$ cat src/rtl/wave_if.sv
// Handshake bundle between wave_ctrl (master) and its environment: game FSM + enemies (slave).
// Output widths follow the respawn/move tables and level count the interface is built for.
interface wave_if #(
  parameter int N_ENEMY      = 8,
  parameter int N_LEVELS     = 8,
  parameter int BASE_RESPAWN = 9_999_999,
  parameter int BASE_MOVE    = 2_499_999
);
  localparam int RW = $clog2(BASE_RESPAWN + 1);
  localparam int MW = $clog2(BASE_MOVE + 1);
  localparam int LW = (N_LEVELS > 1) ? $clog2(N_LEVELS) : 1;

  logic               start;
  logic               gameover;
  logic               killed;
  logic [N_ENEMY-1:0] enemy_alive;
  logic               spawn_en;
  logic [RW-1:0]      respawn_ticks;
  logic [MW-1:0]      move_ticks;
  logic [LW-1:0]      level;
  logic               wave_start;
  logic               wave_clear;

  modport master (
    input  start, gameover, killed, enemy_alive,
    output spawn_en, respawn_ticks, move_ticks, level, wave_start, wave_clear
  );

  modport slave (
    output start, gameover, killed, enemy_alive,
    input  spawn_en, respawn_ticks, move_ticks, level, wave_start, wave_clear
  );
endinterface

$ cat src/rtl/wave_ctrl.sv
// Wave scheduler: intro pause -> active spawning -> drain until board clear -> next level.
// Optional active-phase timeout enabled by defining WAVE_TIMEOUT_EN.
module wave_ctrl #(
  parameter int N_ENEMY        = 8,
  parameter int KILLS_PER_WAVE = 10,
  parameter int N_LEVELS       = 8,
  parameter int BASE_RESPAWN   = 9_999_999,
  parameter int RESPAWN_STEP   = 1_000_000,
  parameter int BASE_MOVE      = 2_499_999,
  parameter int MOVE_STEP      = 250_000,
  parameter int INTRO_TICKS    = 49_999_999
`ifdef WAVE_TIMEOUT_EN
  ,
  parameter int TIMEOUT_TICKS  = 499_999_999
`endif
) (
  input  logic   clk,
  input  logic   reset,
  wave_if.master bus
);
  localparam int RW  = $clog2(BASE_RESPAWN + 1);
  localparam int MW  = $clog2(BASE_MOVE + 1);
  localparam int LW  = (N_LEVELS > 1) ? $clog2(N_LEVELS) : 1;
  localparam int ICW = (INTRO_TICKS > 1) ? $clog2(INTRO_TICKS) : 1;
  localparam int KCW = $clog2(KILLS_PER_WAVE + 1);

  localparam logic [1:0] S_IDLE   = 2'd0;
  localparam logic [1:0] S_INTRO  = 2'd1;
  localparam logic [1:0] S_ACTIVE = 2'd2;
  localparam logic [1:0] S_DRAIN  = 2'd3;

  logic [1:0]     state;
  logic [LW-1:0]  level_r;
  logic [KCW-1:0] kill_cnt;
  logic [ICW-1:0] intro_cnt;
  logic [RW-1:0]  respawn_r;
  logic [MW-1:0]  move_r;
  logic           wave_start_r;
  logic           wave_clear_r;
`ifdef WAVE_TIMEOUT_EN
  logic [31:0]    to_cnt;
`endif

  always_ff @(posedge clk or posedge reset) begin
    if (reset) begin
      state        <= S_IDLE;
      level_r      <= '0;
      kill_cnt     <= '0;
      intro_cnt    <= '0;
      respawn_r    <= RW'(BASE_RESPAWN);
      move_r       <= MW'(BASE_MOVE);
      wave_start_r <= 1'b0;
      wave_clear_r <= 1'b0;
`ifdef WAVE_TIMEOUT_EN
      to_cnt       <= '0;
`endif
    end else begin
      wave_start_r <= 1'b0;
      wave_clear_r <= 1'b0;
      // Tables follow the registered level, so they lag a level change by one cycle.
      respawn_r    <= RW'(BASE_RESPAWN - int'(level_r) * RESPAWN_STEP);
      move_r       <= MW'(BASE_MOVE - int'(level_r) * MOVE_STEP);

      if (bus.gameover) begin
        state     <= S_IDLE;
        level_r   <= '0;
        kill_cnt  <= '0;
        intro_cnt <= '0;
`ifdef WAVE_TIMEOUT_EN
        to_cnt    <= '0;
`endif
      end else begin
        case (state)
          S_IDLE: begin
            if (bus.start) begin
              state     <= S_INTRO;
              intro_cnt <= '0;
            end
          end
          S_INTRO: begin
            if (intro_cnt == ICW'(INTRO_TICKS - 1)) begin
              state        <= S_ACTIVE;
              intro_cnt    <= '0;
              wave_start_r <= 1'b1;
`ifdef WAVE_TIMEOUT_EN
              to_cnt       <= '0;
`endif
            end else begin
              intro_cnt <= intro_cnt + 1'b1;
            end
          end
          S_ACTIVE: begin
            if (bus.killed) begin
              if (kill_cnt == KCW'(KILLS_PER_WAVE - 1)) begin
                kill_cnt <= KCW'(KILLS_PER_WAVE);
                state    <= S_DRAIN;
              end else begin
                kill_cnt <= kill_cnt + 1'b1;
              end
            end
`ifdef WAVE_TIMEOUT_EN
            // Quota and timeout on the same edge both land in S_DRAIN.
            to_cnt <= to_cnt + 32'd1;
            if (to_cnt == 32'(TIMEOUT_TICKS - 1)) begin
              state <= S_DRAIN;
            end
`endif
          end
          S_DRAIN: begin
            if (bus.enemy_alive == {N_ENEMY{1'b0}}) begin
              state        <= S_INTRO;
              kill_cnt     <= '0;
              intro_cnt    <= '0;
              wave_clear_r <= 1'b1;
              if (level_r != LW'(N_LEVELS - 1)) begin
                level_r <= level_r + 1'b1;
              end
            end
          end
          default: state <= S_IDLE;
        endcase
      end
    end
  end

  assign bus.spawn_en      = (state == S_ACTIVE);
  assign bus.respawn_ticks = respawn_r;
  assign bus.move_ticks    = move_r;
  assign bus.level         = level_r;
  assign bus.wave_start    = wave_start_r;
  assign bus.wave_clear    = wave_clear_r;

endmodule
$ cat src/flat_wrapper.sv
// flat-port wrapper written by rule: the top's interface ports become plain ports
module wave_ctrl_flat 
#(
  parameter int N_ENEMY        = 8,
  parameter int KILLS_PER_WAVE = 10,
  parameter int N_LEVELS       = 8,
  parameter int BASE_RESPAWN   = 9_999_999,
  parameter int RESPAWN_STEP   = 1_000_000,
  parameter int BASE_MOVE      = 2_499_999,
  parameter int MOVE_STEP      = 250_000,
  parameter int INTRO_TICKS    = 49_999_999

)
  (clk, reset, bus_start, bus_gameover, bus_killed, bus_enemy_alive, bus_spawn_en, bus_respawn_ticks, bus_move_ticks, bus_level, bus_wave_start, bus_wave_clear);
  wave_if #(.N_ENEMY(N_ENEMY), .N_LEVELS(N_LEVELS), .BASE_RESPAWN(BASE_RESPAWN), .BASE_MOVE(BASE_MOVE)) bus_i ();
  input  logic clk;
  input  logic reset;
  input wire logic [$bits(bus_i.start)-1:0] bus_start;
  input wire logic [$bits(bus_i.gameover)-1:0] bus_gameover;
  input wire logic [$bits(bus_i.killed)-1:0] bus_killed;
  input wire logic [$bits(bus_i.enemy_alive)-1:0] bus_enemy_alive;
  output wire logic [$bits(bus_i.spawn_en)-1:0] bus_spawn_en;
  output wire logic [$bits(bus_i.respawn_ticks)-1:0] bus_respawn_ticks;
  output wire logic [$bits(bus_i.move_ticks)-1:0] bus_move_ticks;
  output wire logic [$bits(bus_i.level)-1:0] bus_level;
  output wire logic [$bits(bus_i.wave_start)-1:0] bus_wave_start;
  output wire logic [$bits(bus_i.wave_clear)-1:0] bus_wave_clear;
  assign bus_i.start = bus_start;
  assign bus_i.gameover = bus_gameover;
  assign bus_i.killed = bus_killed;
  assign bus_i.enemy_alive = bus_enemy_alive;
  assign bus_spawn_en = bus_i.spawn_en;
  assign bus_respawn_ticks = bus_i.respawn_ticks;
  assign bus_move_ticks = bus_i.move_ticks;
  assign bus_level = bus_i.level;
  assign bus_wave_start = bus_i.wave_start;
  assign bus_wave_clear = bus_i.wave_clear;
  wave_ctrl #(.N_ENEMY(N_ENEMY), .KILLS_PER_WAVE(KILLS_PER_WAVE), .N_LEVELS(N_LEVELS), .BASE_RESPAWN(BASE_RESPAWN), .RESPAWN_STEP(RESPAWN_STEP), .BASE_MOVE(BASE_MOVE), .MOVE_STEP(MOVE_STEP), .INTRO_TICKS(INTRO_TICKS)) u_core (.clk(clk), .reset(reset), .bus(bus_i));
endmodule
$ cat config.mk
export PLATFORM = ihp-sg13g2
export DESIGN_NAME = wave_ctrl_flat
export DESIGN_NICKNAME = d
export VERILOG_FILES = /design/src/rtl/wave_if.sv /design/src/rtl/wave_ctrl.sv /design/src/flat_wrapper.sv
export SDC_FILE = /design/constraint.sdc
export NUM_CORES = 1
export LEC_CHECK = 0
export BUFFER_PORTS_ARGS = -buffer_cell sg13g2_buf_2
export CORE_AREA = 25 25 119 122
export DETAILED_ROUTE_END_ITERATION = 16
export DIE_AREA = 0 0 144 147
export GPL_ROUTABILITY_DRIVEN = 1
export HOLD_SLACK_MARGIN = 0.12
export PLACE_DENSITY_LB_ADDON = 0.05
export REMOVE_ABC_BUFFERS = 1
export SYNTH_ARGS = -nofsm -noshare
export SYNTH_HDL_FRONTEND = slang
export SYNTH_SLANG_ARGS = --single-unit
export TNS_END_PERCENT = 30
$ cat constraint.sdc
create_clock -name clk -period 3.5 [get_ports clk]
set_input_delay 0.175 -clock clk [delete_from_list [all_inputs] [get_ports clk]]
set_output_delay 0.175 -clock clk [all_outputs]
set_load 0.01 [all_outputs]
Yosys cells after proc, flatten, opt, wreduce, memory -nomap -nowiden
Cells that the tools add are included.
- register bits: 83
- bits of input ports: 13
- output and inout port bits: 52
- word-level logic and storage cells: 64
- add/subtract/negate cells: 5
- multipliers: 2
- equality and inequality tests: 11
- muxes and demuxes: 27
- reduce and logical (&&, ||, !) cells: 11
- operators with widths (operator ; number):
    26-bit two-way mux ; 4
    26-bit one-hot mux with 3 select lines ; 1
    3-bit by 14-bit multiplier with 17-bit output, second input constant ; 2
    26-bit by 1-bit adder with 26-bit output, second input constant ; 1
    26-bit equality test, second input constant ; 1
    24-bit subtractor, first input constant ; 1
    22-bit subtractor, first input constant ; 1
    4-bit two-way mux ; 4
    2-bit two-way mux ; 6
    3-bit two-way mux ; 4
    3-bit by 2-bit inequality test with 1-bit output, second input constant ; 3
    3-bit inequality test, second input constant ; 3
    3-bit AND reduction ; 3
    8-bit zero test ; 1
    2-bit one-hot mux with 4 select lines ; 1
    4-bit one-hot mux with 2 select lines ; 1
    1-bit two-way mux ; 6
    2-bit nonzero test ; 3
    5-bit AND reduction ; 1
    4-bit by 1-bit adder with 4-bit output, second input constant ; 1
    2-bit equality test, second input constant ; 2
    4-bit equality test, second input constant ; 1
    4-bit nonzero test ; 1
    3-bit by 1-bit adder with 3-bit output, second input constant ; 1
    3 further kinds ; 3

Longest topological paths before layout
Gate-level depths: netlist of run 1.
- depth after elaboration: 5
- depth in mapped cells: 7
- gate-level depth less buffers: 6

Worst setup path before layout of run 1
No wires, ideal clock.
- path kind: register to register
- from: register u_core.intro_cnt[2]
- to: register u_core.intro_cnt[25]
- setup time: 119 ps
- arrival time: 1327 ps
- data required time: 3381 ps
- path slack: 2054 ps
- stages on the path, launching flop included: 8
- buffers on the path: 1
- clock period less this slack: 1446 ps
- cells stage by stage: dfrbpq_1 -> nand4_1 -> or4_1 -> buf_4 -> nor3_2 -> nand4_1 -> a21o_1 -> a21o_1
- cells in the longest elaborated chain, start to end: 4
- elaborated cells on any way between the ends: 5
- those cells by class: add/sub: 1; eq/ne: 1; mux: 3
- ends and longest elaborated chain (item ; line ; source):
    start, declared ; wave_ctrl.sv:35 ; logic [ICW-1:0] intro_cnt;
    start signal, assigned ; wave_ctrl.sv:89 ; intro_cnt <= intro_cnt + 1'b1;
    26-bit by 1-bit adder with 26-bit output or 26-bit equality test (tied branches) ; wave_ctrl.sv:89, wave_ctrl.sv:81 ;
    26-bit two-way mux * ; wave_ctrl.sv:81 ; if (intro_cnt == ICW'(INTRO_TICKS - 1)) begin
    26-bit one-hot mux with 3 select lines * ; wave_ctrl.sv:73 ; case (state)
    26-bit two-way mux * ; wave_ctrl.sv:64 ; if (bus.gameover) begin
Every way passes the cells marked *; elsewhere a longest branch is shown, timed or not.
A chain may end at the register's enable or synchronous reset.

Final worst setup path of run 1
Same ends and word-level chain as after synthesis.

==> run_results.csv, run 1 <==
group,metric,value,unit
timing,rsz0062_at_grt,"false",
drt,via_count,2083,
clocking,cts_tree,"done",
timing,drv_slew,0,
layout,insertedDiodeCount,0,
setup_path,critPathCapture,"u_core.intro_cnt[25]$_DFFE_PP0P_",
setup_path,cp.arrival,1.74,ns
global_routing,grt_remaining_overflow,0,
clocking,cts_buffers,9,
timing,period_share,46.3,%
timing,finalSetupTns,0,ns
global_routing,grt_pass1_wl,13500,um
timing,hold_viol,0,
setup_path,reg2reg_depth,6,
clocking,postCtsSetupBuffers,0,
timing,clock_skew,0.00582,ns
setup_path,crit_fanout,6,
timing,tightest_slew,0.364,ns
clocking,cts_hold_buf,0,
setup_path,r2r-start,"u_core.intro_cnt[2]$_DFFE_PP0P_",
clocking,clkSinkCount,50,
power_and_ir_drop,peakVddDrop,1.60,mV
synthesis,synth_area,4760,um2
setup_path,path_class,"reg -> reg",
setup_path,required,3.62,ns
power_and_ir_drop,pwr_density_cell,207,nW/um2
timing,finalSetupViolCount,0,
setup_path,r2r-end,"u_core.intro_cnt[25]$_DFFE_PP0P_",
placement,dp_hpwl,6660,um
drt,drtIter0Drc,150,
drt,ant_nets,0,
global_routing,grt_antenna_before_repair,0,
placement,globalplace.congestion,0.507,
clocking,clk_pin_slew,0.05,ns
die,fp.dieH,147,um
clocking,cts_max_level,3,
job,max_cap_viol_count,0,
power_and_ir_drop,p_leak,0.243,uW
synthesis,syn_area_per_cell,15.6,um2
drt,viasPerCell,5.90,
drt,drc,0,
clocking,cts_buffer_depth,2,
timing,worst_slack,1.88,ns
die,core-area,8800,um2
layout,final_layout_size_suffix_gt1_share,17.0,%
synthesis,yosysWarnings,1,
setup_path,end_kind,"flip-flop",
clocking,ctsResizeCount,0,
die,start_util,54.0,%
die,num_rows,25,
timing,fmaxAchievable,617,MHz
global_routing,grt_max_degree,9,
global_routing,grtUsageTotal,5.61,%
die,tapCellCount,0,
synthesis,syn_inst,304,
synthesis,seq_area_frac_synth,51.5,%
timing,fanout_violations,0,
drt,drt_wl_total,8500,um
timing,period_needed,1.62,ns
placement,port_buffers,50,
global_routing,first_global_vias,2108,
clocking,cts_root_buf,"buf_4",
synthesis,synth_seq_cells,50,
setup_path,critPathLaunch,"u_core.intro_cnt[2]$_DFFE_PP0P_",
setup_path,start_kind,"flip-flop",
drt,wl_per_cell,24.1,um
layout,areaGrowthSynthToFinish,10.3,%
placement,pre_cts_ws,1.89,ns
timing,relSlewSlack,85.5,%
setup_path,r2r_slack,1.88,ns
die,die_area,21200,um2
hold_path,hold_path.class,"in -> reg",
run_status,outcome,"finished clean",
synthesis,yosysUniqueCellTypes,27,
clocking,clock_latency,0.23,ns
die,ios,65,
drt,drtPass1Iterations,4,
layout,fin_nets,362,
die,dieWidth,144,um
## worst min path at each step
stage	startpoint	to	cells after the start	slack, ns
floorplan	bus_gameover	u_core.bus.level[2]$_DFFE_PP0P_	1	0.23
global placement	u_core.bus.level[1]$_DFFE_PP0P_	u_core.bus.move_ticks[5]$_DFF_PP0_	0	0.27
detailed placement	u_core.bus.level[1]$_DFFE_PP0P_	u_core.bus.move_ticks[5]$_DFF_PP0_	0	0.27
CTS	bus_start	u_core.state[1]$_DFFE_PP0P_	5	0.22
global route	bus_start	u_core.state[1]$_DFFE_PP0P_	5	0.23
finish	bus_start	u_core.state[1]$_DFFE_PP0P_	5	0.23
## per-layer routing
metal	up-vias	routed length (um)	global-route usage, %
Metal3	27	3610	8.14
Metal4	0	114	0
Metal5	-	0	0
Metal2	938	4780	15.2
Metal1	1118	-	-
## critical path, stage by stage (launching register included)
cell and delay, ns:
dfrbpq_1 0.23, nand4_1 0.29, or4_1 0.35, nor3_2 0.20
nand4_1 0.18, a21o_1 0.15, a21o_1 0.11
## cell usage in the layout (no fill, tap or decap), drive strengths merged, types with 4 or more instances in the layout
master  netlist  routed
xor2          4       4
o21ai        26      26
nand3         9       9
and2          9       9
a21o         10      10
dfrbpq       50      50
nor3         14      14
and4          7       7
nand2b        7       7
nor2b         6       6
xnor2         9       9
buf          43      74
nor2         19      19
tiehi         1      12
nor4          7       7
nand2        27      27
nand4         9       9
inv          21      27
a21oi        14      14
a22oi         4       4
## through the flow
step / hold slack, ns / std cells / power, uW / area, um2 / util (%)
global placement: 0.267 / 338 / 869 / 5080 / 57.8
finish: 0.225 / 353 / 1090 / 5250 / 59.6
floorplan: 0.228 / 273 / 845 / 4520 / -
CTS: 0.216 / 353 / 1090 / 5250 / 59.6
global route: 0.227 / 353 / 1130 / 5250 / 59.6
detailed placement: 0.273 / 338 / 871 / 5080 / 57.8
## synthesized netlist by cell type
library cell	number	area [um2]
a21o_1	10	127
buf_4	1	14.5
a21oi_1	14	127
buf_1	41	298
nor2b_1	6	54.4
and4_1	7	102
nor3_2	1	16.3
a22oi_1	4	43.4
nor2_1	19	138
nand3_1	9	81.6
o21ai_1	26	236
nand2_1	27	196
nor4_1	7	76.2
inv_1	21	114
nand2b_1	7	63.5
and3_1	2	25.4
nand4_1	9	98.0
and2_1	9	81.6
mux2_1	3	54.4
nor3_1	13	118
tiehi	1	7.26
xnor2_1	9	131
dfrbpq_1	50	2450
or4_1	2	29.0
tielo	1	7.26
buf_2	1	9.07
xor2_1	4	58.1
## sequential cells by signal, summed over array words and instances, names as in the netlist
signal                 cells
u_core.intro_cnt          26
u_core.bus.move_ticks     13
u_core.kill_cnt            4
u_core.bus.level           3
u_core.state               2
u_core.bus.wave_clear      1
u_core.bus.wave_start      1
## cell families (layout without fill, tap and decap cells)
logic type / Yosys count / count (layout) / share of synthesized area (%)
flip-flops: 50 / 50 / 51.5
other: 2 / 14 / 0.305
multiplexers: 3 / 3 / 1.14
AO/OA/AOI/OAI: 54 / 54 / 11.2
buffers and inverters: 64 / 101 / 9.16
AND/OR/NAND/NOR: 118 / 118 / 22.7
XOR/XNOR: 13 / 13 / 3.97
## report_power, final
part           total (uW)  internal [uW]  switching [uW]
clock network         227            100             127
logic                69.5           23.4            46.1
registers             791            782            8.57
total                1090            906             181
## area by class of cell
| type | instances | area, um2 |
|---|---|---|
| Clock buffer | 9 | 131 |
| Clock inverter | 6 | 32.7 |
| Fill cell | 474 | 3550 |
| Inverter | 21 | 114 |
| Multi-Input combinational cell | 188 | 1860 |
| Sequential cell | 50 | 2450 |
| Tie cell | 14 | 102 |
| Timing Repair Buffer | 65 | 562 |
(Power assumes the default switching activity.)
==> run 2: changes to the inputs <==
--- a/config.mk
+++ b/config.mk
@@ -6,9 +6,9 @@
 export NUM_CORES = 1
 export LEC_CHECK = 0
 export BUFFER_PORTS_ARGS = -buffer_cell sg13g2_buf_2
-export CORE_AREA = 25 25 119 122
+export CORE_AREA = 25 25 120 123
 export DETAILED_ROUTE_END_ITERATION = 16
-export DIE_AREA = 0 0 144 147
+export DIE_AREA = 0 0 145 148
 export GPL_ROUTABILITY_DRIVEN = 1
 export HOLD_SLACK_MARGIN = 0.12
 export PLACE_DENSITY_LB_ADDON = 0.05
==> constraint.sdc (replaced) <==
create_clock -name clk -period 1.7 [get_ports clk]
set_input_delay 0.085 -clock clk [delete_from_list [all_inputs] [get_ports clk]]
set_output_delay 0.085 -clock clk [all_outputs]
set_load 0.01 [all_outputs]
==> run 2 against run 1 <==
Compared with the run above:
- non-clock buffer count increased by 8
- clock skew increased by 0.0027 ns
- critical path depth unchanged
- sequential cell count unchanged
- die area increased by 1.4%
==> run_results.csv, run 2 (synthesis gave the netlist of run 1 again) <==
group,metric,value,unit
global_routing,grtUsagemetal2,13.7,%
job,max_cap_viol_count,0,
placement,dp_hpwl,6650,um
hold_path,hold_depth,5,
power_and_ir_drop,p_leak,0.247,uW
placement,dp_cells,345,
timing,rsz0062_at_grt,"false",
layout,largest_reg_flops,26,
layout,insertedDiodeCount,0,
setup_path,path_class,"reg -> reg",
setup_path,cp.arrival,1.63,ns
hold_path,hold_path.class,"in -> reg",
die,fp.dieH,148,um
drt,viasPerCell,5.77,
global_routing,busiest_layer,"Metal2",
setup_path,r2r_slack,0.19,ns
power_and_ir_drop,pwr_density_cell,421,nW/um2
timing,fanout_violations,0,
clocking,cts_tree,"done",
setup_path,r2r-end,"u_core.intro_cnt[25]$_DFFE_PP0P_",
global_routing,grt_pass1_wl,13700,um
setup_path,r2r-start,"u_core.intro_cnt[7]$_DFFE_PP0P_",
setup_path,end_kind,"flip-flop",
layout,fin_area,5320,um2
setup_path,start_kind,"flip-flop",
hold_path,hp-start,"bus_start",
global_routing,grt_remaining_overflow,0,
clocking,clkSinkCount,50,
global_routing,grt_max_degree,9,
layout,final_layout_size_suffix_gt1_share,16.9,%
timing,fmaxAchievable,662,MHz
setup_path,crit_fanout,6,
clocking,clk_pin_slew,0.05,ns
hold_path,holdPathEnd,"u_core.state[1]$_DFFE_PP0P_",
layout,layout_commonest_cell,"buf_2",
drt,drc,0,
timing,period_share,88.8,%
global_routing,first_global_vias,2205,
drt,drtIter0Drc,108,
clocking,cts_max_level,3,
timing,finalSetupViolCount,0,
clocking,postCtsSetupBuffers,0,
global_routing,grt_antenna_before_repair,0,
die,start_util,53.2,%
clocking,ctsResizeCount,0,
die,tapCellCount,0,
placement,globalplace.congestion,0.534,
clocking,cts_buffer_depth,2,
power_and_ir_drop,power.total,2240,uW
timing,tightest_slew,0.374,ns
clocking,clock_latency,0.23,ns
die,die_area,21500,um2
global_routing,grtUsageTotal,5.63,%
die,dieWidth,145,um
drt,drt_wl_total,8410,um
die,core-area,8940,um2
layout,areaGrowthSynthToFinish,11.8,%
layout,largest_register,"u_core.intro_cnt",
global_routing,metal3_usage,9.39,%
placement,port_buffers,50,
run_status,outcome,"finished clean",
clocking,cts_buffers,9,
timing,drv_slew,0,
global_routing,use_metal4,0,%
layout,fin_cells,361,
setup_path,reg2reg_depth,6,
drt,via_count,2082,
layout,final.fill_count,480,
placement,dpl-instance-area,5140,um2
drt,wl_per_cell,23.3,um
layout,fin_nets,370,
timing,clock_skew,0.00853,ns
power_and_ir_drop,peakVddDrop,5.11,mV
layout,final_cell_mix,"buf_2, dfrbpq_1, nand2_1, inv_1, o21ai_1",
die,ios,65,
clocking,cts_root_buf,"buf_4",
die,num_rows,25,
setup_path,required,1.82,ns
timing,hold_viol,0,
timing,period_needed,1.51,ns
timing,relSlewSlack,85.1,%
timing,finalSetupTns,0,ns
drt,drtPass1Iterations,4,
drt,ant_nets,0,
## run 2: layout make-up
class                      instances  area [um2]  share of cell area, %
tie                               14         102                   1.91
timing repair buffer              73         631                   11.9
sequential                        50        2450                   46.1
multi-input combinational        188        1860                   34.9
clock inverter                     6        32.7                  0.614
clock buffer                       9         131                   2.46
inverter                          21         114                   2.15
## run 2: worst max-delay path by stage
stage,to,startpoint,depth (start not counted),slack [ns]
3_5_place_dp,u_core.intro_cnt[25]$_DFFE_PP0P_,u_core.intro_cnt[4]$_DFFE_PP0P_,6,0.21
4_1_cts,u_core.intro_cnt[25]$_DFFE_PP0P_,u_core.intro_cnt[1]$_DFFE_PP0P_,6,0.20
6_report,u_core.intro_cnt[25]$_DFFE_PP0P_,u_core.intro_cnt[7]$_DFFE_PP0P_,6,0.19
5_1_grt,u_core.intro_cnt[25]$_DFFE_PP0P_,u_core.intro_cnt[0]$_DFFE_PP0P_,6,0.06
3_3_place_gp,u_core.intro_cnt[25]$_DFFE_PP0P_,u_core.intro_cnt[4]$_DFFE_PP0P_,6,0.26
2_1_floorplan,u_core.intro_cnt[25]$_DFFE_PP0P_,u_core.intro_cnt[2]$_DFFE_PP0P_,6,0.25
## run 2: layer usage
layer | vias up | routed length, um
Metal1 | 1136 | -
Metal2 | 930 | 4210
Metal3 | 16 | 4140
Metal4 | 0 | 60
Metal5 | - | 0
## run 2: worst max-delay path, cell delays in order, from the launching register on
cell and delay, ns:
dfrbpq_1 0.23, nand4_1 0.18, or4_1 0.33, nor3_2 0.22, nand4_1 0.18, a21o_1 0.15, a21o_1 0.11
## run 2: what timing repair did
action / 4_1_cts / 5_1_grt
endpoints found under the hold margin: 2 / 0
hold buffers: 1 / 0
endpoints found under the setup margin: 0 / 0
## run 2: report_power, final
group | internal (uW) | switching, uW
logic | 53.0 | 93.6
clock network | 206 | 257
registers | 1610 | 16.5
total | 1870 | 367
## run 2: metrics by stage
step	hold WS [ns]	worst slack, ns	util (%)
after floorplan	0.138	0.251	-
after global placement	0.261	0.257	57.5
after detailed placement	0.262	0.211	57.5
after CTS	0.133	0.197	59.5
after global routing	0.146	0.0612	59.5
final	0.136	0.190	59.5
==> run 3: changes to the inputs <==
--- a/config.mk
+++ b/config.mk
@@ -6,9 +6,11 @@
 export NUM_CORES = 1
 export LEC_CHECK = 0
 export BUFFER_PORTS_ARGS = -buffer_cell sg13g2_buf_2
-export CORE_AREA = 25 25 120 123
+export CELL_PAD_IN_SITES_DETAIL_PLACEMENT = 0
+export CELL_PAD_IN_SITES_GLOBAL_PLACEMENT = 1
+export CORE_AREA = 25 25 133 136
 export DETAILED_ROUTE_END_ITERATION = 16
-export DIE_AREA = 0 0 145 148
+export DIE_AREA = 0 0 158 161
 export GPL_ROUTABILITY_DRIVEN = 1
 export HOLD_SLACK_MARGIN = 0.12
 export PLACE_DENSITY_LB_ADDON = 0.05
==> run 3 against run 2 <==
Compared with the run above:
- critical path depth is the same
- maximum frequency increased by 0.16%
- clock skew decreased by 0.00073 ns
- worst hold slack got worse by 0.0058 ns
- worst setup slack improved by 0.0023 ns
- count of clock-buffer cells in the layout unchanged
- global-route usage is 0.62 points lower
- total power rose by 0.47%
- cell area decreased by 0.24%
- wire length rose by 7.9%
- cell count shrank 0.55%
==> run_results.csv, run 3 (synthesis gave the netlist of run 1 again) <==
group,metric,value,unit
drt,wl_per_cell,25.3,um
die,dieWidth,158,um
drt,drtPass1Iterations,4,
drt,via_count,2080,
layout,final_cell_mix,"buf_2, dfrbpq_1, nand2_1, inv_1, o21ai_1",
global_routing,grt_max_degree,9,
power_and_ir_drop,p_leak,0.397,uW
layout,final.fill_count,700,
timing,finalSetupViolCount,0,
clocking,clkSinkCount,50,
setup_path,end_kind,"flip-flop",
timing,period_needed,1.51,ns
die,tapCellCount,0,
setup_path,crit_fanout,7,
timing,fmaxAchievable,663,MHz
clocking,clk_pin_slew,0.05,ns
placement,dp_cells,343,
placement,globalplace.congestion,0.525,
die,start_util,41.8,%
clocking,clock_latency,0.23,ns
die,num_rows,28,
clocking,ctsResizeCount,0,
die,fp.dieH,161,um
layout,layout_commonest_cell,"buf_2",
die,die_area,25400,um2
placement,port_buffers,50,
setup_path,cp.arrival,1.64,ns
layout,fin_cells,359,
die,core-area,11400,um2
placement,dp_hpwl,7050,um
timing,drv_slew,0,
clocking,cts_buffer_depth,2,
timing,relSlewSlack,84.6,%
layout,largest_reg_flops,26,
global_routing,grt_antenna_before_repair,0,
drt,drtIter0Drc,118,
setup_path,cp_common_cell,"a21o_1",
setup_path,path_cells,"nand4_1 -> or4_1 -> nor2_1 -> nand2_1 -> a21o_1 -> a21o_1",
hold_path,hold_path.class,"in -> reg",
timing,rsz0062_at_grt,"false",
timing,hold_viol,0,
global_routing,grtUsageTotal,5.02,%
drt,ant_nets,0,
global_routing,grt_pass1_wl,14400,um
timing,finalSetupTns,0,ns
drt,drc,0,
clocking,cts_tree,"done",
timing,tightest_slew,0.386,ns
setup_path,cpMaxStageDelayCell,"or4_1",
clocking,postCtsSetupBuffers,0,
drt,viasPerCell,5.79,
global_routing,first_global_vias,2269,
drt,drt_wl_total,9070,um
setup_path,path_class,"reg -> reg",
global_routing,grt_remaining_overflow,0,
setup_path,max_stage_delay,0.33,ns
power_and_ir_drop,peakVddDrop,4.53,mV
setup_path,crit_family,"simple AND/OR/NAND/NOR gates",
run_status,outcome,"finished clean",
layout,final_layout_size_suffix_gt1_share,17.3,%
layout,insertedDiodeCount,0,
power_and_ir_drop,pwr_density_cell,424,nW/um2
setup_path,required,1.83,ns
layout,largest_register,"u_core.intro_cnt",
timing,fanout_violations,0,
die,ios,65,
job,max_cap_viol_count,0,
layout,areaGrowthSynthToFinish,11.5,%
clocking,cts_root_buf,"buf_4",
setup_path,start_kind,"flip-flop",
timing,period_share,88.7,%
clocking,cts_max_level,3,
clocking,cts_buffers,9,
layout,fin_nets,368,
setup_path,path_buf_inv,0,
timing,clock_skew,0.00780,ns
run 3: cell types whose count changed in the layout (fill, tap and decap cells not counted):
| cell | delta |
|---|---|
| buf_2 | +1 |
| buf_1 | -3 |
run 3: layout make-up:
class / count / area (um2) / area share (%)
clock inverter: 6 / 32.7 / 0.616
multi-input combinational: 188 / 1860 / 35.0
clock buffer: 9 / 131 / 2.46
tie: 14 / 102 / 1.92
inverter: 21 / 114 / 2.16
timing repair buffer: 71 / 619 / 11.7
sequential: 50 / 2450 / 46.2
run 3: final timing paths:
path,slack (ns),cells after the start,from,endpoint
worst min-delay path,0.13,5,bus_start,u_core.state[1]$_DFFE_PP0P_
min in group asynchronous,0.21,2,reset,u_core.intro_cnt[6]$_DFFE_PP0P_
max in group asynchronous,1.03,4,reset,u_core.bus.wave_start$_DFF_PP0_
worst max register to register,0.19,6,u_core.intro_cnt[4]$_DFFE_PP0P_,u_core.intro_cnt[24]$_DFFE_PP0P_
worst min register to register,0.31,0,u_core.bus.level[0]$_DFFE_PP0P_,u_core.bus.move_ticks[4]$_DFF_PP1_
worst max-delay path,0.19,6,u_core.intro_cnt[4]$_DFFE_PP0P_,u_core.intro_cnt[24]$_DFFE_PP0P_
run 3: where the power goes:
part           switching (uW)  internal, uW
Sequential               17.2          1610
Clock                     266           206
Combinational            97.1          51.1
Total                     380          1870
run 3: what timing repair did:
item,CTS,global route
hold buffers,1,0
setup endpoints to repair,0,0
hold endpoints to repair,1,0
run 3: tightest hold or removal path: cells and delay by family:
family / cells / cell delay (ns)
buffers and inverters: 3 / 0.12
AOI/OAI and AO/OA: 2 / 0.13
run 3: stage by stage:
step                hold WS, ns  util [%]  power [uW]  area (um2)  setup slack [ns]
floorplan                 0.138         -        1740        4520             0.251
global placement          0.249      45.0        1800        5120             0.263
detailed placement        0.254      45.0        1800        5120             0.220
CTS                       0.122      46.6        2270        5300             0.206
global route              0.138      46.6        2340        5300            0.0187
finish                    0.131      46.6        2250        5300             0.193
run 3: per-layer routing:
metal | GRT usage (%) | routed length, um | up-vias | part of all wire [%]
Metal2 | 11.9 | 4670 | 936 | 51
Metal3 | 8.45 | 4310 | 14 | 47
Metal1 | - | - | 1130 | -
Metal5 | 0 | 0 | - | 0
Metal4 | 0 | 98 | 0 | 1.1
